The PDK used here is ASAP7 with modified .lib files: the timing, capacitance and power values were changed, while the .lef, .gds and wire RC files are unchanged. All results below are for the modified .lib, and differ from what the original PDK gives.

File: src/rtl/led_fade_scheduler.sv
// Per-channel brightness ramp scheduler: each level walks one step toward its target on a
// shared prescaled tick, with a single update slot rotated round-robin across channels.
module led_fade_scheduler #(
  parameter int NCHAN   = 4,
  parameter int LEVEL_W = 8,
  parameter int RATE_W  = 4
) (
  input  logic                       clk,
  input  logic                       rst_n,
  input  logic                       ena,
  input  logic [7:0]                 tick_div,
  input  logic                       cmd_valid,
  output logic                       cmd_ready,
  input  logic [$clog2(NCHAN)-1:0]   cmd_chan,
  input  logic [LEVEL_W-1:0]         cmd_target,
  input  logic [RATE_W-1:0]          cmd_rate,
  output logic [NCHAN*LEVEL_W-1:0]   level,
  output logic [NCHAN-1:0]           busy,
  output logic [NCHAN-1:0]           done
);

  localparam int CW = $clog2(NCHAN);

  logic [15:0]        presc_q, presc_d;
  logic [CW-1:0]      ptr_q, ptr_d;
  logic [NCHAN-1:0]   pend_q, pend_d;
  logic [NCHAN-1:0]   busy_q, busy_d;
  logic [NCHAN-1:0]   done_q, done_d;
  logic [LEVEL_W-1:0] level_q [NCHAN];
  logic [LEVEL_W-1:0] level_d [NCHAN];
  logic [LEVEL_W-1:0] target_q [NCHAN];
  logic [LEVEL_W-1:0] target_d [NCHAN];
  logic [RATE_W-1:0]  rate_q [NCHAN];
  logic [RATE_W-1:0]  rate_d [NCHAN];
  logic [RATE_W-1:0]  rcnt_q [NCHAN];
  logic [RATE_W-1:0]  rcnt_d [NCHAN];
  logic               rdy_q;
  logic               live_q;
  logic               gtick;
  logic               accept;

  // A count already past a lowered compare value runs on to 16'hFFFF and wraps without a tick.
  assign gtick  = ena && (presc_q == {tick_div, 8'hFF});
  assign accept = cmd_valid && rdy_q;

  always_comb begin
    presc_d = presc_q;
    ptr_d   = ptr_q;
    if (ena) begin
      presc_d = gtick ? 16'd0 : presc_q + 16'd1;
      ptr_d   = (ptr_q == CW'(NCHAN - 1)) ? '0 : ptr_q + CW'(1);
    end
  end

  always_comb begin
    for (int c = 0; c < NCHAN; c++) begin
      level_d[c]  = level_q[c];
      target_d[c] = target_q[c];
      rate_d[c]   = rate_q[c];
      rcnt_d[c]   = rcnt_q[c];
      pend_d[c]   = pend_q[c];
      done_d[c]   = 1'b0;
      if (ena) begin
        if (pend_q[c] && (ptr_q == CW'(c))) begin
          pend_d[c] = 1'b0;
          if (rcnt_q[c] != '0) begin
            rcnt_d[c] = rcnt_q[c] - RATE_W'(1);
          end else begin
            rcnt_d[c] = rate_q[c];
            if (level_q[c] < target_q[c]) begin
              level_d[c] = level_q[c] + LEVEL_W'(1);
              done_d[c]  = (level_d[c] == target_q[c]);
            end else if (level_q[c] > target_q[c]) begin
              level_d[c] = level_q[c] - LEVEL_W'(1);
              done_d[c]  = (level_d[c] == target_q[c]);
            end
          end
        end
        // A tick landing on a service cycle re-arms the bit so that tick is not lost.
        if (gtick) pend_d[c] = 1'b1;
      end
      // A command overrides any service of the same channel in this cycle.
      if (accept && (cmd_chan == CW'(c))) begin
        target_d[c] = cmd_target;
        rate_d[c]   = cmd_rate;
        rcnt_d[c]   = cmd_rate;
        pend_d[c]   = 1'b0;
        level_d[c]  = level_q[c];
        done_d[c]   = 1'b0;
      end
      busy_d[c] = (level_d[c] != target_d[c]);
    end
  end

  always_ff @(posedge clk or negedge rst_n) begin
    if (!rst_n) begin
      presc_q  <= '0;
      ptr_q    <= '0;
      pend_q   <= '0;
      busy_q   <= '0;
      done_q   <= '0;
      rdy_q    <= 1'b0;
      live_q   <= 1'b0;
      level_q  <= '{default: '0};
      target_q <= '{default: '0};
      rate_q   <= '{default: '0};
      rcnt_q   <= '{default: '0};
    end else begin
      presc_q  <= presc_d;
      ptr_q    <= ptr_d;
      pend_q   <= pend_d;
      busy_q   <= busy_d;
      done_q   <= done_d;
      live_q   <= 1'b1;
      // Ready is held off for one full cycle after reset release.
      rdy_q    <= ena && live_q;
      level_q  <= level_d;
      target_q <= target_d;
      rate_q   <= rate_d;
      rcnt_q   <= rcnt_d;
    end
  end

  for (genvar g = 0; g < NCHAN; g++) begin : g_lvl
    assign level[g*LEVEL_W +: LEVEL_W] = level_q[g];
  end

  assign busy      = busy_q;
  assign done      = done_q;
  assign cmd_ready = rdy_q;

endmodule

File: config.mk
export PLATFORM = asap7
export DESIGN_NAME = led_fade_scheduler
export DESIGN_NICKNAME = d
export VERILOG_FILES = /design/src/rtl/led_fade_scheduler.sv
export SDC_FILE = /design/constraint.sdc
export NUM_CORES = 1
export LEC_CHECK = 0
export BUFFER_PORTS_ARGS = -buffer_cell BUFx2_ASAP7_75t_R
export CORE_UTILIZATION = 45
export CORNER = WC
export CTS_CLUSTER_DIAMETER = 10
export CTS_CLUSTER_SIZE = 25
export DETAILED_ROUTE_END_ITERATION = 16
export PLACE_DENSITY = 0.74
export SYNTH_ARGS = -nofsm -noshare
export SYNTH_HDL_FRONTEND = slang
export SYNTH_SLANG_ARGS = --single-unit
export WC_NLDM_LIB_FILES = /design/modified/asap7sc7p5t_AO_RVT_SS_nldm_211120.lib /design/modified/asap7sc7p5t_INVBUF_RVT_SS_nldm_220122.lib /design/modified/asap7sc7p5t_OA_RVT_SS_nldm_211120.lib /design/modified/asap7sc7p5t_SIMPLE_RVT_SS_nldm_211120.lib /design/modified/asap7sc7p5t_SEQ_RVT_SS_nldm_220123.lib
File: constraint.sdc
# times in ps, capacitances in fF
create_clock -name clk -period 760 [get_ports clk]
set_input_delay 38 -clock clk [delete_from_list [all_inputs] [get_ports clk]]
set_output_delay 38 -clock clk [all_outputs]
set_load 3 [all_outputs]
File: asap7_excerpts/config.mk
# Excerpt of asap7/config.mk
# A value set with ?= is a default, which the design's own settings replace.
export DONT_USE_CELLS          = *x1p*_ASAP7* *xp*_ASAP7*
export DONT_USE_CELLS          += SDF* ICG*
export IO_PLACER_H             ?= M4
export IO_PLACER_V             ?= M5
export MIN_ROUTING_LAYER       ?= M2
export MIN_CLK_ROUTING_LAYER   ?= M4
export MAX_ROUTING_LAYER       ?= M7
File: asap7_excerpts/tech.lef
# Excerpt of asap7/lef/asap7_tech_1x_201209.lef
LAYER M2
  TYPE ROUTING ;
  DIRECTION HORIZONTAL ;
  WIDTH 0.018 ;
  PITCH 0.045 0.036 ;
END M2
LAYER M3
  TYPE ROUTING ;
  DIRECTION VERTICAL ;
  PITCH 0.036 ;
  WIDTH 0.018 ;
END M3
LAYER M4
  TYPE ROUTING ;
  DIRECTION HORIZONTAL ;
  PITCH 0.048 ;
  WIDTH 0.024 ;
END M4
LAYER M5
  TYPE ROUTING ;
  DIRECTION VERTICAL ;
  PITCH 0.048 ;
  WIDTH 0.024 ;
END M5
LAYER M6
  TYPE ROUTING ;
  DIRECTION HORIZONTAL ;
  PITCH 0.064 ;
  WIDTH 0.032 ;
END M6
LAYER M7
  TYPE ROUTING ;
  DIRECTION VERTICAL ;
  PITCH 0.064 ;
  WIDTH 0.032 ;
  TYPE ROUTING ;
  DIRECTION VERTICAL ;
END M7
# Excerpt of asap7/lef/asap7sc7p5t_28_R_1x_220121a.lef
SITE asap7sc7p5t
  CLASS CORE ;
  SIZE 0.054 BY 0.270 ;
END asap7sc7p5t
File: asap7_excerpts/setRC.tcl
# Excerpt of asap7/setRC.tcl
# kohm/um and fF/um, for estimates until the routed wires are extracted.
set_layer_rc -layer M2 -resistance 4.62311E-02 -capacitance 1.84542E-01
set_layer_rc -layer M3 -resistance 3.63251E-02 -capacitance 1.53955E-01
set_layer_rc -layer M4 -resistance 2.03083E-02 -capacitance 1.89434E-01
set_layer_rc -layer M5 -resistance 1.93005E-02 -capacitance 1.71593E-01
set_layer_rc -layer M6 -resistance 1.18619E-02 -capacitance 1.76146E-01
set_layer_rc -layer M7 -resistance 1.25311E-02 -capacitance 1.47030E-01
set_wire_rc -signal -resistance 3.23151E-02 -capacitance 1.73323E-01
set_wire_rc -clock -resistance 5.13971E-02 -capacitance 1.44549E-01
File: asap7_excerpts/modified/cells.lib
/* Modified .lib (not the original ASAP7 values) */
/* Excerpt of the modified library that the flow read. Cells: for some kinds of gate, the type with
   the most total area after synthesis of the first run. It also covers part of the worst setup path
   after synthesis of the first run. Delay tables are given for some arcs of that path, cut to the
   rows and columns near its slews and loads. Where several tables fit an arc's edges, the slowest
   sets its delay; tables that set no delay on this path are left out. Further tables are examples,
   with their first few index points only. All files have the units and conditions of the first.
   Other cells, attributes and tables are omitted. */
/* /design/modified/asap7sc7p5t_AO_RVT_SS_nldm_211120.lib (modified) */
library (asap7sc7p5t_AO_RVT_SS_nldm_211120) {
  delay_model : table_lookup;
  capacitive_load_unit (1,ff);
  leakage_power_unit : "1pW";
  time_unit : "1ps";
  voltage_unit : "1V";
  nom_voltage : 0.63;
  lu_table_template (delay_template_7x7_x1) {
    variable_1 : input_net_transition;
    variable_2 : total_output_net_capacitance;
  }
  cell (AO21x1_ASAP7_75t_R) {
    area : 0.08748;
    leakage_power () {
      value : 2584.82;
    }
    pin (Y) {
      direction : output;
      function : "(A1 * A2) + (B)";
      timing () {
        related_pin : "B";
        timing_sense : positive_unate;
        timing_type : combinational;
        when : "(!A1 * A2)";
        cell_fall (delay_template_7x7_x1) {
          index_1 ("20, 40");
          index_2 ("2.88, 5.76");
          values ( \
            "59.3345, 77.4519", \
            "65.2525, 83.3876" \
          );
        }
      }
    }
    pin (A1) {
      direction : input;
      capacitance : 0.442475;
      rise_capacitance : 0.442475;
      fall_capacitance : 0.436072;
    }
    pin (A2) {
      direction : input;
      capacitance : 0.454297;
      rise_capacitance : 0.454092;
      fall_capacitance : 0.454297;
    }
    pin (B) {
      direction : input;
      capacitance : 0.455061;
      rise_capacitance : 0.451793;
      fall_capacitance : 0.455061;
    }
  }
}
/* /design/modified/asap7sc7p5t_INVBUF_RVT_SS_nldm_220122.lib (modified) */
library (asap7sc7p5t_INVBUF_RVT_SS_nldm_211120) {
  lu_table_template (delay_template_7x7_x1) {
    variable_1 : input_net_transition;
    variable_2 : total_output_net_capacitance;
  }
  cell (BUFx2_ASAP7_75t_R) {
    area : 0.0729;
    leakage_power () {
      value : 4677.03;
    }
    pin (Y) {
      direction : output;
      function : "A";
    }
    pin (A) {
      direction : input;
      capacitance : 0.52676;
      rise_capacitance : 0.52676;
      fall_capacitance : 0.52663;
    }
  }
  cell (BUFx3_ASAP7_75t_R) {
    area : 0.08748;
    pin (Y) {
      direction : output;
      function : "A";
      timing () {
        related_pin : "A";
        timing_sense : positive_unate;
        timing_type : combinational;
        cell_fall (delay_template_7x7_x1) {
          index_1 ("20, 40");
          index_2 ("1.44, 2.88, 5.76");
          values ( \
            "39.1123, 43.5192, 50.8695", \
            "48.151, 52.5243, 59.9023" \
          );
        }
      }
    }
    pin (A) {
      direction : input;
      capacitance : 0.611215;
      rise_capacitance : 0.611162;
      fall_capacitance : 0.611215;
    }
  }
  cell (INVx1_ASAP7_75t_R) {
    area : 0.04374;
    leakage_power () {
      value : 1683.04;
    }
    pin (Y) {
      direction : output;
      function : "!A";
      timing () {
        related_pin : "A";
        timing_sense : negative_unate;
        timing_type : combinational;
        cell_fall (delay_template_7x7_x1) {
          index_1 ("40, 80");
          index_2 ("0.72, 1.44, 2.88");
          values ( \
            "20.2981, 26.5929, 36.0743", \
            "27.3738, 36.448, 49.7514" \
          );
        }
      }
    }
    pin (A) {
      direction : input;
      capacitance : 0.567191;
      rise_capacitance : 0.567191;
      fall_capacitance : 0.56655;
    }
  }
}
/* /design/modified/asap7sc7p5t_OA_RVT_SS_nldm_211120.lib (modified) */
library (asap7sc7p5t_OA_RVT_SS_nldm_211120) {
  lu_table_template (delay_template_7x7_x1) {
    variable_1 : input_net_transition;
    variable_2 : total_output_net_capacitance;
  }
  power_lut_template (power_template_7x7_x1) {
    variable_1 : input_transition_time;
    variable_2 : total_output_net_capacitance;
  }
  cell (OA21x2_ASAP7_75t_R) {
    area : 0.10206;
    leakage_power () {
      value : 4342.48;
    }
    pin (Y) {
      direction : output;
      function : "(A1 * B) + (A2 * B)";
      timing () {
        related_pin : "A1";
        timing_sense : positive_unate;
        timing_type : combinational;
        cell_rise (delay_template_7x7_x1) {
          index_1 ("5, 10, 20");
          index_2 ("1.44, 2.88, 5.76");
          values ( \
            "39.2565, 46.7993, 59.9646", \
            "41.2469, 48.8002, 61.9697", \
            "45.7349, 53.2522, 66.4317" \
          );
        }
      }
      internal_power () {
        related_pin : "B";
        when : "(!A1 * A2)";
        rise_power (power_template_7x7_x1) {
          index_1 ("5, 10");
          index_2 ("1.44, 2.88");
          values ( \
            "0.114253, 0.119272", \
            "0.112654, 0.117496" \
          );
        }
      }
    }
    pin (A1) {
      direction : input;
      capacitance : 0.389884;
      rise_capacitance : 0.386332;
      fall_capacitance : 0.389884;
    }
    pin (A2) {
      direction : input;
      capacitance : 0.412622;
      rise_capacitance : 0.412622;
      fall_capacitance : 0.41203;
    }
    pin (B) {
      direction : input;
      capacitance : 0.404022;
      rise_capacitance : 0.404022;
      fall_capacitance : 0.399416;
    }
  }
}
/* /design/modified/asap7sc7p5t_SIMPLE_RVT_SS_nldm_211120.lib (modified) */
library (asap7sc7p5t_SIMPLE_RVT_SS_nldm_211120) {
  lu_table_template (delay_template_7x7_x1) {
    variable_1 : input_net_transition;
    variable_2 : total_output_net_capacitance;
  }
  power_lut_template (power_template_7x7_x1) {
    variable_1 : input_transition_time;
    variable_2 : total_output_net_capacitance;
  }
  cell (AND2x2_ASAP7_75t_R) {
    area : 0.08748;
    pin (Y) {
      direction : output;
      function : "(A * B)";
      timing () {
        related_pin : "A";
        timing_sense : positive_unate;
        timing_type : combinational;
        cell_fall (delay_template_7x7_x1) {
          index_1 ("40, 80, 160");
          index_2 ("2.88, 5.76, 11.52");
          values ( \
            "66.8042, 78.2359, 98.9172", \
            "84.3605, 96.0332, 116.767", \
            "108.211, 120.521, 141.729" \
          );
        }
      }
    }
    pin (A) {
      direction : input;
      capacitance : 0.398271;
      rise_capacitance : 0.398271;
      fall_capacitance : 0.389067;
    }
    pin (B) {
      direction : input;
      capacitance : 0.436445;
      rise_capacitance : 0.436;
      fall_capacitance : 0.436445;
    }
  }
  cell (AND3x1_ASAP7_75t_R) {
    area : 0.08748;
    leakage_power () {
      value : 3995.67;
    }
    pin (Y) {
      direction : output;
      function : "(A * B * C)";
    }
    pin (A) {
      direction : input;
      capacitance : 0.488315;
      rise_capacitance : 0.486871;
      fall_capacitance : 0.488315;
    }
    pin (B) {
      direction : input;
      capacitance : 0.454908;
      rise_capacitance : 0.454908;
      fall_capacitance : 0.446766;
    }
    pin (C) {
      direction : input;
      capacitance : 0.454205;
      rise_capacitance : 0.454205;
      fall_capacitance : 0.444489;
    }
  }
  cell (MAJx2_ASAP7_75t_R) {
    area : 0.13122;
    leakage_power () {
      value : 4574.11;
    }
    pin (Y) {
      direction : output;
      function : "(A * B) + (A * C) + (B * C)";
      timing () {
        related_pin : "A";
        timing_sense : positive_unate;
        timing_type : combinational;
        cell_rise (delay_template_7x7_x1) {
          index_1 ("5, 10");
          index_2 ("1.44, 2.88");
          values ( \
            "50.736, 60.1592", \
            "53.1766, 62.5736" \
          );
        }
      }
    }
    pin (A) {
      direction : input;
      capacitance : 0.628144;
      rise_capacitance : 0.627821;
      fall_capacitance : 0.628144;
    }
    pin (B) {
      direction : input;
      capacitance : 1.18224;
      rise_capacitance : 1.17275;
      fall_capacitance : 1.18224;
    }
    pin (C) {
      direction : input;
      capacitance : 0.997362;
      rise_capacitance : 0.997362;
      fall_capacitance : 0.995433;
    }
  }
  cell (NAND2x1_ASAP7_75t_R) {
    area : 0.08748;
    leakage_power () {
      value : 1978.61;
    }
    pin (Y) {
      direction : output;
      function : "(!A) + (!B)";
      timing () {
        related_pin : "A";
        timing_sense : negative_unate;
        timing_type : combinational;
        cell_rise (delay_template_7x7_x1) {
          index_1 ("5, 10");
          index_2 ("0.72, 1.44, 2.88");
          values ( \
            "19.4741, 25.6491, 37.7388", \
            "21.6132, 27.8412, 39.9811" \
          );
        }
      }
    }
    pin (A) {
      direction : input;
      capacitance : 0.934148;
      rise_capacitance : 0.934148;
      fall_capacitance : 0.901344;
    }
    pin (B) {
      direction : input;
      capacitance : 0.933688;
      rise_capacitance : 0.933596;
      fall_capacitance : 0.933688;
    }
  }
  cell (NOR2x1_ASAP7_75t_R) {
    area : 0.08748;
    leakage_power () {
      value : 3273.12;
    }
    pin (Y) {
      direction : output;
      function : "(!A * !B)";
      timing () {
        related_pin : "A";
        timing_sense : negative_unate;
        timing_type : combinational;
        cell_rise (delay_template_7x7_x1) {
          index_1 ("5, 10");
          index_2 ("0.72, 1.44, 2.88");
          values ( \
            "17.0125, 22.6857, 33.9081", \
            "19.0037, 24.7189, 35.9874" \
          );
        }
      }
    }
    pin (A) {
      direction : input;
      capacitance : 1.01542;
      rise_capacitance : 0.986139;
      fall_capacitance : 1.01542;
    }
    pin (B) {
      direction : input;
      capacitance : 1.03211;
      rise_capacitance : 1.03211;
      fall_capacitance : 1.03025;
    }
  }
  cell (OR3x1_ASAP7_75t_R) {
    area : 0.08748;
    leakage_power () {
      value : 2271.29;
    }
    pin (Y) {
      direction : output;
      function : "(A) + (B) + (C)";
    }
    pin (A) {
      direction : input;
      capacitance : 0.554671;
      rise_capacitance : 0.554671;
      fall_capacitance : 0.553923;
    }
    pin (B) {
      direction : input;
      capacitance : 0.516012;
      rise_capacitance : 0.509352;
      fall_capacitance : 0.516012;
    }
    pin (C) {
      direction : input;
      capacitance : 0.516538;
      rise_capacitance : 0.507515;
      fall_capacitance : 0.516538;
    }
  }
  cell (OR5x1_ASAP7_75t_R) {
    area : 0.11664;
    pin (Y) {
      direction : output;
      function : "(A) + (B) + (C) + (D) + (E)";
      timing () {
        related_pin : "E";
        timing_sense : positive_unate;
        timing_type : combinational;
        cell_fall (delay_template_7x7_x1) {
          index_1 ("20, 40, 80");
          index_2 ("0.72, 1.44");
          values ( \
            "81.0847, 88.8742", \
            "84.4764, 92.2617", \
            "90.17, 97.9259" \
          );
        }
      }
    }
    pin (A) {
      direction : input;
      capacitance : 0.487889;
      rise_capacitance : 0.487889;
      fall_capacitance : 0.485786;
    }
    pin (B) {
      direction : input;
      capacitance : 0.439086;
      rise_capacitance : 0.432788;
      fall_capacitance : 0.439086;
    }
    pin (C) {
      direction : input;
      capacitance : 0.437526;
      rise_capacitance : 0.429327;
      fall_capacitance : 0.437526;
    }
    pin (D) {
      direction : input;
      capacitance : 0.438819;
      rise_capacitance : 0.429161;
      fall_capacitance : 0.438819;
    }
    pin (E) {
      direction : input;
      capacitance : 0.476387;
      rise_capacitance : 0.46573;
      fall_capacitance : 0.476387;
    }
  }
  cell (TIEHIx1_ASAP7_75t_R) {
    area : 0.04374;
    leakage_power () {
      value : 2.33604;
    }
    pin (H) {
      direction : output;
      function : "1";
    }
  }
  cell (XNOR2x2_ASAP7_75t_R) {
    area : 0.16038;
    leakage_power () {
      value : 7478.31;
    }
    pin (Y) {
      direction : output;
      function : "(A * B) + (!A * !B)";
      timing () {
        related_pin : "B";
        timing_sense : negative_unate;
        timing_type : combinational;
        when : "!A";
        cell_rise (delay_template_7x7_x1) {
          index_1 ("40, 80, 160");
          index_2 ("1.44, 2.88");
          values ( \
            "86.4687, 95.1119", \
            "99.3505, 107.969", \
            "116.672, 125.354" \
          );
        }
      }
      internal_power () {
        related_pin : "B";
        when : "!A";
        rise_power (power_template_7x7_x1) {
          index_1 ("5, 10, 20");
          index_2 ("1.44, 2.88, 5.76");
          values ( \
            "0.36436, 0.369559, 0.374591", \
            "0.361026, 0.366115, 0.371167", \
            "0.357737, 0.362856, 0.367932" \
          );
        }
      }
    }
    pin (A) {
      direction : input;
      capacitance : 0.730775;
      rise_capacitance : 0.730115;
      fall_capacitance : 0.730775;
    }
    pin (B) {
      direction : input;
      capacitance : 0.695621;
      rise_capacitance : 0.695621;
      fall_capacitance : 0.626655;
    }
  }
}
/* /design/modified/asap7sc7p5t_SEQ_RVT_SS_nldm_220123.lib (modified) */
library (asap7sc7p5t_SEQ_RVT_SS_nldm_220123) {
  lu_table_template (delay_template_7x7) {
    variable_1 : input_net_transition;
    variable_2 : total_output_net_capacitance;
  }
  power_lut_template (passive_power_template_7x1) {
    variable_1 : input_transition_time;
  }
  cell (DFFASRHQNx1_ASAP7_75t_R) {
    area : 0.37908;
    leakage_power () {
      value : 7408.12;
    }
    pin (QN) {
      direction : output;
      function : "IQN";
      timing () {
        related_pin : "CLK";
        timing_sense : non_unate;
        timing_type : rising_edge;
        cell_fall (delay_template_7x7) {
          index_1 ("5, 10");
          index_2 ("1.44, 2.88, 5.76");
          values ( \
            "116.608, 135.062, 161.777", \
            "119.017, 137.475, 164.172" \
          );
        }
      }
    }
    pin (CLK) {
      direction : input;
      capacitance : 0.355865;
      rise_capacitance : 0.355865;
      fall_capacitance : 0.355385;
      internal_power () {
        when : "(!D * !RESETN * !SETN * !QN)";
        rise_power (passive_power_template_7x1) {
          index_1 ("5, 10, 20");
          values ( \
            "0.163446, 0.162236, 0.160319" \
          );
        }
      }
    }
    pin (D) {
      direction : input;
      capacitance : 0.432805;
      rise_capacitance : 0.432805;
      fall_capacitance : 0.427788;
    }
    pin (RESETN) {
      direction : input;
      capacitance : 0.5773;
      rise_capacitance : 0.5773;
      fall_capacitance : 0.574874;
    }
    pin (SETN) {
      direction : input;
      capacitance : 0.841656;
      rise_capacitance : 0.841656;
      fall_capacitance : 0.841238;
    }
    ff (IQN,IQNN) {
      clear : "!SETN";
      clocked_on : "CLK";
      next_state : "!D";
      preset : "!RESETN";
    }
  }
}
# results with the modified .lib
# Word level (Yosys, flattened, before mapping)
# Cells that the tools add are included.
# classes
addsub,14
n_mul,0
div_mod_pow,0
order_cmp,8
eq_ne,19
n_shift,0
n_mux,86
bitwise,0
reduce_logical,37
# ops
cell,n
2-to-1 mux 8 bit,28
== test 8 bit,8
2-to-1 mux 4 bit,16
2-to-1 mux 1 bit,40
"adder 8 x 1 -> 8 bit, second input constant",4
> comparator 8 bit,4
less-than comparator 8 bit,4
!= test 8 bit,4
"subtractor 8 x 1 -> 8 bit, second input constant",4
"adder 16 x 1 -> 16 bit, second input constant",1
== test 16 bit,1
2-to-1 mux 16 bit,1
AND reduction 2 bit,8
nonzero test 2 bit,8
nonzero test 4 bit,4
"subtractor 4 x 1 -> 4 bit, second input constant",4
nonzero test 3 bit,4
logical AND 1 bit,11
"== test 2 bit, second input constant",4
"== test 2 x 1 -> 1 bit, second input constant",2
zero test 2 bit,2
"adder 2 x 1 -> 2 bit, second input constant",1
2-to-1 mux 2 bit,1
# word_totals
reg_bits,128
latch_bits,0
ram_bits,0
romBits,0
output_inout_bits,41
n_memories,0

# Logic depth before layout (Yosys ltp)
# Gate-level depths: netlist of the first run.
# depth
depth_word,8
ltp_mapped,12
depth_no_buf,10

# Worst setup path before layout of the first run
# No wires, ideal clock.
# synth_path
path_kind,register to register
from,reg level_q (netlist bit level[13])
to,"reg busy_q[1], in the netlist busy[1]"
setup_ps,19.0
t_arrival_ps,806.5
t_required_ps,741.0
slack_ps,-65.5
stages_incl_launch_ff,11
period_less_slack_ps,825.5
cell_sequence,DFFASRHQNx1 > XNOR2x2 > AND4x1 > INVx1 > AO21x1 > AND2x2 > AO32x1 > AO22x1 > BUFx3 > XOR2x2 > OR5x1
# synth_rtl
item,line_no,rtl
from (decl),29,logic [LEVEL_W-1:0] level_q [NCHAN];
from (signal assigned),117,level_q <= level_d;
to (signal assigned),112,busy_q <= busy_d;
to (decl),27,"logic [NCHAN-1:0] busy_q, busy_d;"

# Final worst setup path of the first run
# layout_path
from,reg level_q (netlist bit level[28])
to,"reg busy_q[3], in the netlist busy[3]"
# layout_between
elab_chain_len,8
# layout_lines
item,line_no,rtl
subtractor 8 x 1 -> 8 bit or > comparator 8 bit (tied branches),"74, 73",
2-to-1 mux 8 bit,73,end else if (level_q[c] > target_q[c]) begin
2-to-1 mux 8 bit,70,if (level_q[c] < target_q[c]) begin
2-to-1 mux 8 bit,66,if (rcnt_q[c] != '0) begin
2-to-1 mux 8 bit,64,if (pend_q[c] && (ptr_q == CW'(c))) begin
2-to-1 mux 8 bit,63,if (ena) begin
2-to-1 mux 8 bit *,83,if (accept && (cmd_chan == CW'(c))) begin
!= test 8 bit *,91,busy_d[c] = (level_d[c] != target_d[c]);
via busy_d[3],27,
# The timed path passes the listed nets; every way through them passes the cells marked *.
# A chain may end at the register's enable or synchronous reset.

# The excerpt's cells in the synthesized netlist of the first run
# synth_cell_usage
cell_type,n,area_um2
DFFASRHQNx1,128,48.522
XNOR2x2,79,12.670
OA21x2,83,8.471
AO21x1,81,7.086
BUFx2,88,6.415
NAND2x1,72,6.299
AND3x1,56,4.899
NOR2x1,55,4.811
OR3x1,55,4.811
INVx1,109,4.768
AND2x2,54,4.724
BUFx3,13,1.137
OR5x1,7,0.816
MAJx2,6,0.787
TIEHIx1,1,0.044
types not in the excerpt (31),315,40.882
all cells,1202,157.143

# Worst setup path after synthesis of the first run, arc by arc
# No wires, ideal clock.
# synth_launch
path_kind,register to register
launch_clk_at_ps,0.0
# synth_path_arcs
cell_type,arc,edge_in_out,input_transition_ps,output_load_fF,cell_delay_ps,out_arrival_ps
DFFASRHQNx1,CLK->QN,rise->fall,0.0,3.54,138.8,138.8
XNOR2x2,B->Y,fall->rise,86.2,2.56,107.4,246.1
AND4x1,C->Y,rise->rise,48.3,2.39,92.3,338.4
INVx1,A->Y,rise->fall,65.3,1.37,32.1,370.5
AO21x1,B->Y,fall->fall,33.5,3.72,68.6,439.1
AND2x2,A->Y,fall->fall,54.8,3.06,74.0,513.1
AO32x1,B2->Y,fall->fall,34.3,0.30,60.8,573.9
AO22x1,A1->Y,fall->fall,18.4,0.61,50.8,624.7
BUFx3,A->Y,fall->fall,22.3,1.11,39.2,663.9
XOR2x2,A->Y,fall->fall,15.2,0.48,64.1,728.0
OR5x1,E->Y,fall->fall,23.1,0.43,78.4,806.5
# synth_path_end
t_arrival_ps,806.5
t_required_ps,741.0
slack_ps,-65.5

# results with the modified .lib
==> impl_metrics.json, run 1 <==
{
  "setup-violations-final": 4,
  "yosys-top-cells-area": "DFFASRHQNx1 31%, XNOR2x2 8.1%, OA21x2 5.4%",
  "start_util_pct": 45.9,
  "fin_crit_ps": 778,
  "drt_wl_total_um": 3600,
  "die_w_um": 20.7,
  "min_path_type": "primary input to flop",
  "die_h_um": 20.7,
  "hpwl_um": 2720,
  "ys_warn_count": 1,
  "first_global_vias": 11400,
  "synth_sequential_area_ratio_pct": 30.9,
  "drc": 0,
  "rsz0062_at_grt": "true",
  "hold_violations": 0,
  "yosysTopAreaCell": "DFFASRHQNx1",
  "yosysMostFrequentCell": "DFFASRHQNx1",
  "drt_first_iter_violations": 251,
  "crit_arrival_ps": 934,
  "worstPathRequired_ps": 915,
  "violations": "setup timing",
  "overflow": 0,
  "clk_pin_slew_worst_paths_ps": 30,
  "clkLatencyLatePin_ps": 171,
  "cts_tree": "done",
  "clock_path_buffers": 2,
  "worstSetupPathType": "flop to flop",
  "ys_types": 46,
  "drive_gt1_share_pct": 45.4,
  "vias_per_cell": 7.34,
  "core-area_um2": 342,
  "fin_nets": 1609,
  "clock-root-buffer": "BUFx4",
  "fin_area_um2": 190,
  "setup_slack_ps": -18.3,
  "drv_cap": 0,
  "placed_area_um2": 180,
  "fin_total_pwr_uw": 551,
  "die_area_um2": 428,
  "grtUsageTotal_pct": 10.1,
  "n_antenna_cell": 0,
  "r2r_cells": 9,
  "clock_sinks": 128,
  "yosys.area.top_type_share_pct": 30.9,
  "drt.antenna.violating_nets": 0,
  "grt_max_degree": 83,
  "numCtsBuffers": 17,
  "synthCells": 1202,
  "worst_pin_slew_ps": 238,
  "status": "finished with violations",
  "htree_levels": 4,
  "io_pins": 67,
  "gp_congestion": 0.594,
  "synthFlopType": "DFFASRHQNx1",
  "worst_ir_drop_vdd_mv": 1.70,
  "synth_common_cells": "128 x DFFASRHQNx1, 109 x INVx1, 88 x BUFx2",
  "ys_async_sr_fraction_pct": 100,
  "final_util_pct": 55.5,
  "vias": 12700,
  "ys_ff_latch": 128,
  "max_freq_mhz": 1280,
  "rows": 68,
  "p_leak_nw": 5000,
  "fin_crit_sh_pct": 102,
  "fin_worst_skew_ps": 13.3,
  "synthesis.area_um2": 157,
  "syn2layout_area_growth_pct": 20.8,
  "drv_slew": 0,
  "maxSlewHeadroom_pct": 25.6,
  "grt_pass1_wl_um": 5650,
  "crit_fanout": 6,
  "numPortBuffers": 66,
  "drtPass1Iterations": 4,
  "wire_per_inst_um": 2.08,
  "power_density_mw_per_mm2": 2900,
  "syn_avg_cell_area_um2": 0.131,
  "startpoint_type": "flop",
  "min_path_cells": 4,
  "end_kind": "flop"
}
==> cells in the final DEF, fill, tap and decap left out, types with 32 or more instances in the layout <==
master,count
BUFx2,293
AND4x1,43
TIEHIx1,129
NAND2x1,71
DFFASRHQNx1,128
OR3x1,55
AO21x1,78
INVx1,106
AND2x2,50
OAI21x1,32
AND3x1,55
NOR2x1,55
XOR2x2,35
BUFx3,41
OA21x2,83
XNOR2x2,79
==> final timing paths <==
check,slack (ps),start,endpoint
setup / recovery,-18,level[28]$_DFF_PN0_,busy[3]$_DFF_PN0_
hold / removal,6,cmd_target[5],target_q[13]$_DFF_PN0_
setup reg to reg,-18,level[28]$_DFF_PN0_,busy[3]$_DFF_PN0_
hold reg to reg,92,live_q$_DFF_PN0_,cmd_ready$_DFF_PN0_
max in group asynchronous,620,rst_n,target_q[15]$_DFF_PN0_
min in group asynchronous,31,rst_n,level[9]$_DFF_PN0_
==> per-layer routing <==
metal	wire length, µm	part of all wire [%]	track usage (%)	vias to the layer above
M5	66	1.8	1.94	0
M2	1260	35	23.4	6993
M1	-	-	-	4775
M6	0	0	0	0
M7	0	0	0	-
M3	1850	51	21.3	862
M4	418	12	2.11	72
==> flip-flops by register name, summed over array words and instances (netlist names) <==
register / flops
target_q: 32
live_q: 1
rcnt_q: 16
done: 4
pend_q: 4
busy: 4
presc_q: 16
cmd_ready: 1
ptr_q: 2
rate_q: 16
level: 32
==> area by class of cell <==
| class | count | area [µm²] |
|---|---|---|
| Clock buffer | 21 | 3.70 |
| Clock inverter | 10 | 0.700 |
| Fill cell | 1766 | 152 |
| Inverter | 110 | 4.87 |
| Multi-Input combinational cell | 857 | 96.3 |
| Sequential cell | 128 | 48.5 |
| Tap cell | 136 | 3.97 |
| Tie cell | 129 | 5.64 |
| Timing Repair Buffer | 340 | 26.1 |
==> what timing repair did <==
action,in CTS,in global routing
endpoints found under the hold margin,145,2
endpoints found under the setup margin,7,8
setup buffers,11,9
pin swaps,29,18
hold buffers,37,2
==> critical path, stage by stage (launching register included) <==
cell and delay (ps):
DFFASRHQNx1 129, XNOR2x2 92, AND4x2 106, OAI21x1 67
BUFx3 71, OA33x2 84, AND3x1 39, AND4x1 38
OR5x1 78, OR4x1 58
==> stage by stage <==
step,cells,hold slack [ps],worst slack [ps],TNS [ps]
after global placement,1641,72.1,-18.2,-53.3
final,1731,6.41,-18.3,-48.7
after global routing,1731,2.03,-32.1,-109
after detailed placement,1641,70.6,-33.8,-99.5
after CTS,1720,0.422,-12.3,-30.0
after floorplan,1330,1.28,-46.9,-172
==> cells by family (layout without fill, tap and decap cells) <==
kind of cell | count (synthesis) | in the layout | synth area share, %
simple gates | 425 | 425 | 25.6
compound gates | 304 | 304 | 22.1
buf+inv | 216 | 481 | 8.32
flops | 128 | 128 | 30.9
xor+xnor | 122 | 122 | 12.5
fa+ha+maj | 6 | 6 | 0.501
other cells | 1 | 129 | 0.0278
==> power by group <==
| part | internal (mW) | leakage, nW | switching [mW] |
|---|---|---|---|
| combinational | 0.135 | 4180 | 0.112 |
| clock | 0.0845 | 209 | 0.0590 |
| sequential | 0.133 | 610 | 0.0213 |
Power figures use the tool's default switching activity.
==> inputs of run 2 (changes only) <==
--- a/config.mk
+++ b/config.mk
@@ -6,12 +6,13 @@
 export NUM_CORES = 1
 export LEC_CHECK = 0
 export BUFFER_PORTS_ARGS = -buffer_cell BUFx2_ASAP7_75t_R
-export CORE_UTILIZATION = 45
+export CORE_UTILIZATION = 56
 export CORNER = WC
 export CTS_CLUSTER_DIAMETER = 10
 export CTS_CLUSTER_SIZE = 25
 export DETAILED_ROUTE_END_ITERATION = 16
-export PLACE_DENSITY = 0.74
+export HOLD_SLACK_MARGIN = 15.0
+export PLACE_DENSITY = 0.87
 export SYNTH_ARGS = -nofsm -noshare
 export SYNTH_HDL_FRONTEND = slang
 export SYNTH_SLANG_ARGS = --single-unit
# results with the modified .lib
==> impl_metrics.json, run 2 (same netlist as run 1, synthesis figures left out) <==
{
  "status": "finished with violations",
  "violations": "setup timing",
  "grtUsageTotal_pct": 12.3,
  "syn2layout_area_growth_pct": 20.6,
  "endpoint": "busy[1]$_DFF_PN0_",
  "first_global_vias": 11600,
  "route.m4.wl_um": 472,
  "htree_levels": 4,
  "p_int_uw": 356,
  "die_area_um2": 352,
  "fin_crit_ps": 784,
  "io_pins": 67,
  "drive_gt1_share_pct": 45.4,
  "placed_area_um2": 179,
  "dp.cells": 1615,
  "p_switching_uw": 199,
  "wl_m3_um": 1850,
  "p_leak_nw": 4960,
  "n_antenna_cell": 0,
  "fin_nets": 1609,
  "p_comb_share_pct": 46.0,
  "gp_congestion": 0.605,
  "fin_worst_skew_ps": 13.2,
  "worstPathRequired_ps": 920,
  "numCtsBuffers": 17,
  "startpoint": "target_q[20]$_DFF_PN0_",
  "r2r-start": "target_q[20]$_DFF_PN0_",
  "crit_fanout": 7,
  "grt_max_degree": 69,
  "rsz0062_at_grt": "true",
  "vias_per_cell": 7.47,
  "drt_first_iter_violations": 353,
  "power_frac_seq_pct": 27.9,
  "core-area_um2": 275,
  "clkLatencyLatePin_ps": 173,
  "die_w_um": 18.8,
  "wire_per_inst_um": 2.06,
  "worstSetupPathType": "flop to flop",
  "end_kind": "flop",
  "hpwl_um": 2660,
  "startpoint_type": "flop",
  "hold_violations": 0,
  "crit_arrival_ps": 944,
  "fin_setup_tns_ps": -73.6,
  "r2r_cells": 9,
  "regToRegSetupSlack_ps": -24,
  "cts_tree": "done",
  "maxSlewHeadroom_pct": 36.6,
  "grt_pass1_wl_um": 5590,
  "numPortBuffers": 66,
  "worst_ir_drop_vdd_mv": 1.86,
  "mostFrequentLayoutCells": "304 x BUFx2, 129 x TIEHIx1, 128 x DFFASRHQNx1",
  "power_density_mw_per_mm2": 2950,
  "overflow": 0,
  "setup-violations-final": 4,
  "place_ws_ps": -34.0,
  "clock_path_buffers": 2,
  "setup_slack_ps": -23.9,
  "drtPass1Iterations": 4,
  "drt-m2-wl_um": 1140,
  "worst_pin_slew_ps": 203,
  "power_frac_clock_pct": 26.1,
  "fin_cells": 1717,
  "final_common_cell": "BUFx2",
  "clock_sinks": 128,
  "final_util_pct": 68.9,
  "clk_pin_slew_worst_paths_ps": 32,
  "drc": 0,
  "drt.antenna.violating_nets": 0,
  "rows": 61,
  "min_path_type": "primary input to asynchronous set/reset pin",
  "fin_area_um2": 189,
  "drt_wl_total_um": 3540,
  "clock-root-buffer": "BUFx4",
  "max_freq_mhz": 1280,
  "switching_share_pct": 35.5,
  "start_util_pct": 57.2,
  "fin_crit_sh_pct": 103,
  "vias": 12800,
  "r2r_end": "busy[1]$_DFF_PN0_",
  "drv_slew": 0,
  "drv_cap": 0,
  "die_h_um": 18.8
}
run 2: critical path: stages (launching register included):
cell         delay (ps)
DFFASRHQNx1         137
XNOR2x2              91
AND4x2              103
INVx2                26
AO21x2               68
AND2x4               64
AO32x1               63
AO22x1               60
XOR2x2               74
OR5x1                81
run 2: worst min path at each step:
stage	end	slack, ps
floorplan	busy[0]$_DFF_PN0_	1
global placement	target_q[16]$_DFF_PN0_	67
detailed placement	presc_q[14]$_DFFE_PN0P_	68
CTS	target_q[10]$_DFF_PN0_	17
global route	level[31]$_DFF_PN0_	20
finish	level[30]$_DFF_PN0_	18
run 2: area by class of cell:
type / instances / area, µm²
repair buffers: 340 / 26.1
flip-flops and latches: 128 / 48.5
clock inverters: 13 / 1.02
well taps: 122 / 3.56
clock buffers: 18 / 3.44
tie cells: 129 / 5.64
multi-input cells: 857 / 96.4
fillers: 1300 / 85.3
inverters: 110 / 4.86
run 2: metal layers:
layer / up-vias / part of all wire, % / GRT usage (%)
M1: 4777 / - / -
M2: 6943 / 32 / 28.5
M3: 1025 / 52 / 26.6
M4: 84 / 13 / 2.33
M5: 0 / 2.1 / 2.33
M6: 0 / 0 / 0
M7: - / 0 / 0
run 2: what timing repair did:
item / in CTS / in global routing
setup buffers: 10 / 6
setup endpoints to repair: 5 / 9
endpoints found under the hold margin: 133 / 4
pin swaps: 24 / 28
hold buffers: 53 / 2
run 2: power groups by stage:
stage / Combinational, mW / Sequential (mW) / Clock [mW]
floorplan: 0.192 / 0.164 / 0
global placement: 0.235 / 0.157 / 0
detailed placement: 0.239 / 0.158 / 0
CTS: 0.250 / 0.156 / 0.146
global route: 0.268 / 0.158 / 0.152
finish: 0.257 / 0.156 / 0.146
run 2: through the flow:
stage	power (mW)	hold slack, ps
finish	0.559	18.0
detailed placement	0.397	68.3
global placement	0.392	66.6
global route	0.578	19.7
floorplan	0.356	1.28
CTS	0.552	17.2
==> inputs of run 3 (changes only) <==
--- a/config.mk
+++ b/config.mk
@@ -5,14 +5,15 @@
 export SDC_FILE = /design/constraint.sdc
 export NUM_CORES = 1
 export LEC_CHECK = 0
+export ABC_AREA = 1
 export BUFFER_PORTS_ARGS = -buffer_cell BUFx2_ASAP7_75t_R
-export CORE_UTILIZATION = 56
+export CORE_UTILIZATION = 57
 export CORNER = WC
 export CTS_CLUSTER_DIAMETER = 10
 export CTS_CLUSTER_SIZE = 25
 export DETAILED_ROUTE_END_ITERATION = 16
 export HOLD_SLACK_MARGIN = 15.0
-export PLACE_DENSITY = 0.87
+export PLACE_DENSITY = 0.88
 export SYNTH_ARGS = -nofsm -noshare
 export SYNTH_HDL_FRONTEND = slang
 export SYNTH_SLANG_ARGS = --single-unit
# results with the modified .lib
==> impl_metrics.json, run 3 <==
{
  "crit_arrival_ps": 895,
  "vias_per_cell": 6.82,
  "gp_congestion": 0.583,
  "wl_m3_um": 1980,
  "worst_pin_slew_ps": 212,
  "regToRegSetupSlack_ps": -9,
  "vias": 13100,
  "clkLatencyLatePin_ps": 171,
  "final_common_cell": "BUFx2",
  "place_ws_ps": -15.6,
  "syn2layout_area_growth_pct": 18.1,
  "yosys.area.top_type_share_pct": 28.2,
  "power_density_mw_per_mm2": 3570,
  "setup-violations-final": 1,
  "setup_slack_ps": -8.56,
  "fin_nets": 1802,
  "n_antenna_cell": 0,
  "drv_slew": 0,
  "status": "finished with violations",
  "overflow": 0,
  "r2r_cells": 14,
  "max_freq_mhz": 1300,
  "route.m4.wl_um": 383,
  "drv_cap": 0,
  "numPortBuffers": 66,
  "yosysTopAreaCell": "DFFASRHQNx1",
  "clock_path_buffers": 2,
  "clock_sinks": 128,
  "ys_types": 42,
  "drt.antenna.violating_nets": 0,
  "worstSetupPathType": "flop to flop",
  "clk_pin_slew_worst_paths_ps": 30,
  "fin_crit_sh_pct": 101,
  "synthCells": 1402,
  "fin_worst_skew_ps": 10.9,
  "htree_levels": 4,
  "core-area_um2": 300,
  "drive_gt1_share_pct": 31.8,
  "ys_async_sr_fraction_pct": 100,
  "hold_path_startpoint": "cmd_target[2]",
  "synthFlopType": "DFFASRHQNx1",
  "grt_max_degree": 72,
  "p_leak_nw": 4770,
  "startpoint_type": "flop",
  "r2r_end": "busy[3]$_DFF_PN0_",
  "die_h_um": 19.4,
  "synth_sequential_area_ratio_pct": 28.2,
  "drt-m2-wl_um": 1170,
  "end_kind": "flop",
  "drt_wl_total_um": 3610,
  "violations": "setup timing",
  "fin_crit_ps": 769,
  "syn_avg_cell_area_um2": 0.123,
  "grt_pass1_wl_um": 5660,
  "clock-root-buffer": "BUFx4",
  "grtUsageTotal_pct": 11.7,
  "crit_fanout": 6,
  "die_w_um": 19.4,
  "yosys-top-cells-area": "DFFASRHQNx1 28%, NAND2x1 9.4%, NOR2x1 8.8%",
  "rsz0062_at_grt": "true",
  "first_global_vias": 11900,
  "die_area_um2": 375,
  "numCtsBuffers": 17,
  "mostFrequentLayoutCells": "244 x BUFx2, 230 x INVx1, 181 x NAND2x1",
  "cts_tree": "done",
  "synthesis.area_um2": 172,
  "fin_setup_tns_ps": -8.56,
  "drt_first_iter_violations": 291,
  "hold_violations": 0,
  "rows": 64,
  "wire_per_inst_um": 1.88,
  "drc": 0,
  "synth_common_cells": "236 x INVx1, 185 x NAND2x1, 173 x NOR2x1",
  "min_path_type": "primary input to flop",
  "io_pins": 67,
  "yosysMostFrequentCell": "INVx1",
  "r2r-start": "rcnt_q[1]$_DFFE_PN0P_",
  "ys_ff_latch": 128,
  "min_to": "target_q[26]$_DFF_PN0_",
  "worst_ir_drop_vdd_mv": 1.90,
  "hpwl_um": 2730,
  "drtPass1Iterations": 4,
  "startpoint": "rcnt_q[1]$_DFFE_PN0P_",
  "min_path_cells": 5,
  "ys_warn_count": 1,
  "start_util_pct": 57.4,
  "worstPathRequired_ps": 886,
  "maxSlewHeadroom_pct": 33.6
}
## run 3: worst max path at each step
| stage | endpoint | depth (start not counted) |
|---|---|---|
| floorplan | busy[3]$_DFF_PN0_ | 13 |
| finish | busy[3]$_DFF_PN0_ | 14 |
| detailed placement | busy[3]$_DFF_PN0_ | 13 |
| global route | busy[3]$_DFF_PN0_ | 14 |
| global placement | busy[0]$_DFF_PN0_ | 12 |
| CTS | busy[3]$_DFF_PN0_ | 13 |
## run 3: what timing repair did
action / 4_1_cts / 5_1_grt
hold buffers: 37 / 3
pin swaps: 17 / 59
endpoints found under the setup margin: 4 / 4
setup buffers: 17 / 73
endpoints found under the hold margin: 155 / 2
## run 3: cell families (layout without fill, tap and decap cells)
group           Yosys count  count (layout)  synth area share, %
compound gates          329             329                 21.8
xor+xnor                112             112                 10.5
buf+inv                 328             587                 10.7
flops                   128             128                 28.2
other cells               1             129               0.0254
simple gates            504             504                 28.7
## run 3: report_power, final
part           internal (mW)  switching (mW)  total (mW)
Sequential             0.131          0.0303       0.162
Clock                 0.0838          0.0638       0.148
Combinational          0.188           0.221       0.414
Total                  0.404           0.315       0.724
## run 3: layer usage
layer  GRT usage, %  vias to the layer above
M1                -                     5015
M2             25.7                     7129
M3             26.2                      855
M4             2.09                       72
M5             2.14                        2
M6                0                        0
M7                0                        -
## run 3: through the flow
step	cells	hold WS, ps	power, mW	util, %	area (µm²)
6_report	1917	19.2	0.724	67.7	203
5_1_grt	1917	15.7	0.751	67.7	203
2_1_floorplan	1530	1.28	0.488	-	177
4_1_cts	1841	15.6	0.696	65.5	196
3_3_place_gp	1755	75.5	0.529	62.5	187
3_5_place_dp	1755	78.8	0.537	62.5	187
## run 3: final cells by class
| class | count | area (µm²) |
|---|---|---|
| multi-input cells | 945 | 105 |
| fillers | 1322 | 96.6 |
| flip-flops and latches | 128 | 48.5 |
| repair buffers | 294 | 22.9 |
| inverters | 261 | 12.1 |
| tie cells | 129 | 5.64 |
| well taps | 128 | 3.73 |
| clock buffers | 18 | 3.46 |
| clock inverters | 14 | 1.18 |
## run 3: worst max-delay path, stage by stage (launching register included)
cell         delay [ps]
DFFASRHQNx1         143
NAND2x1              59
NOR2x1               48
NAND2x1              56
NOR2x2               53
BUFx6f               56
NAND2x1              26
AOI21x1              25
NAND2x1              48
INVx1                37
OAI21x1              35
AOI21x1              31
NAND2x1              34
NOR3x1               37
NAND2x2              32
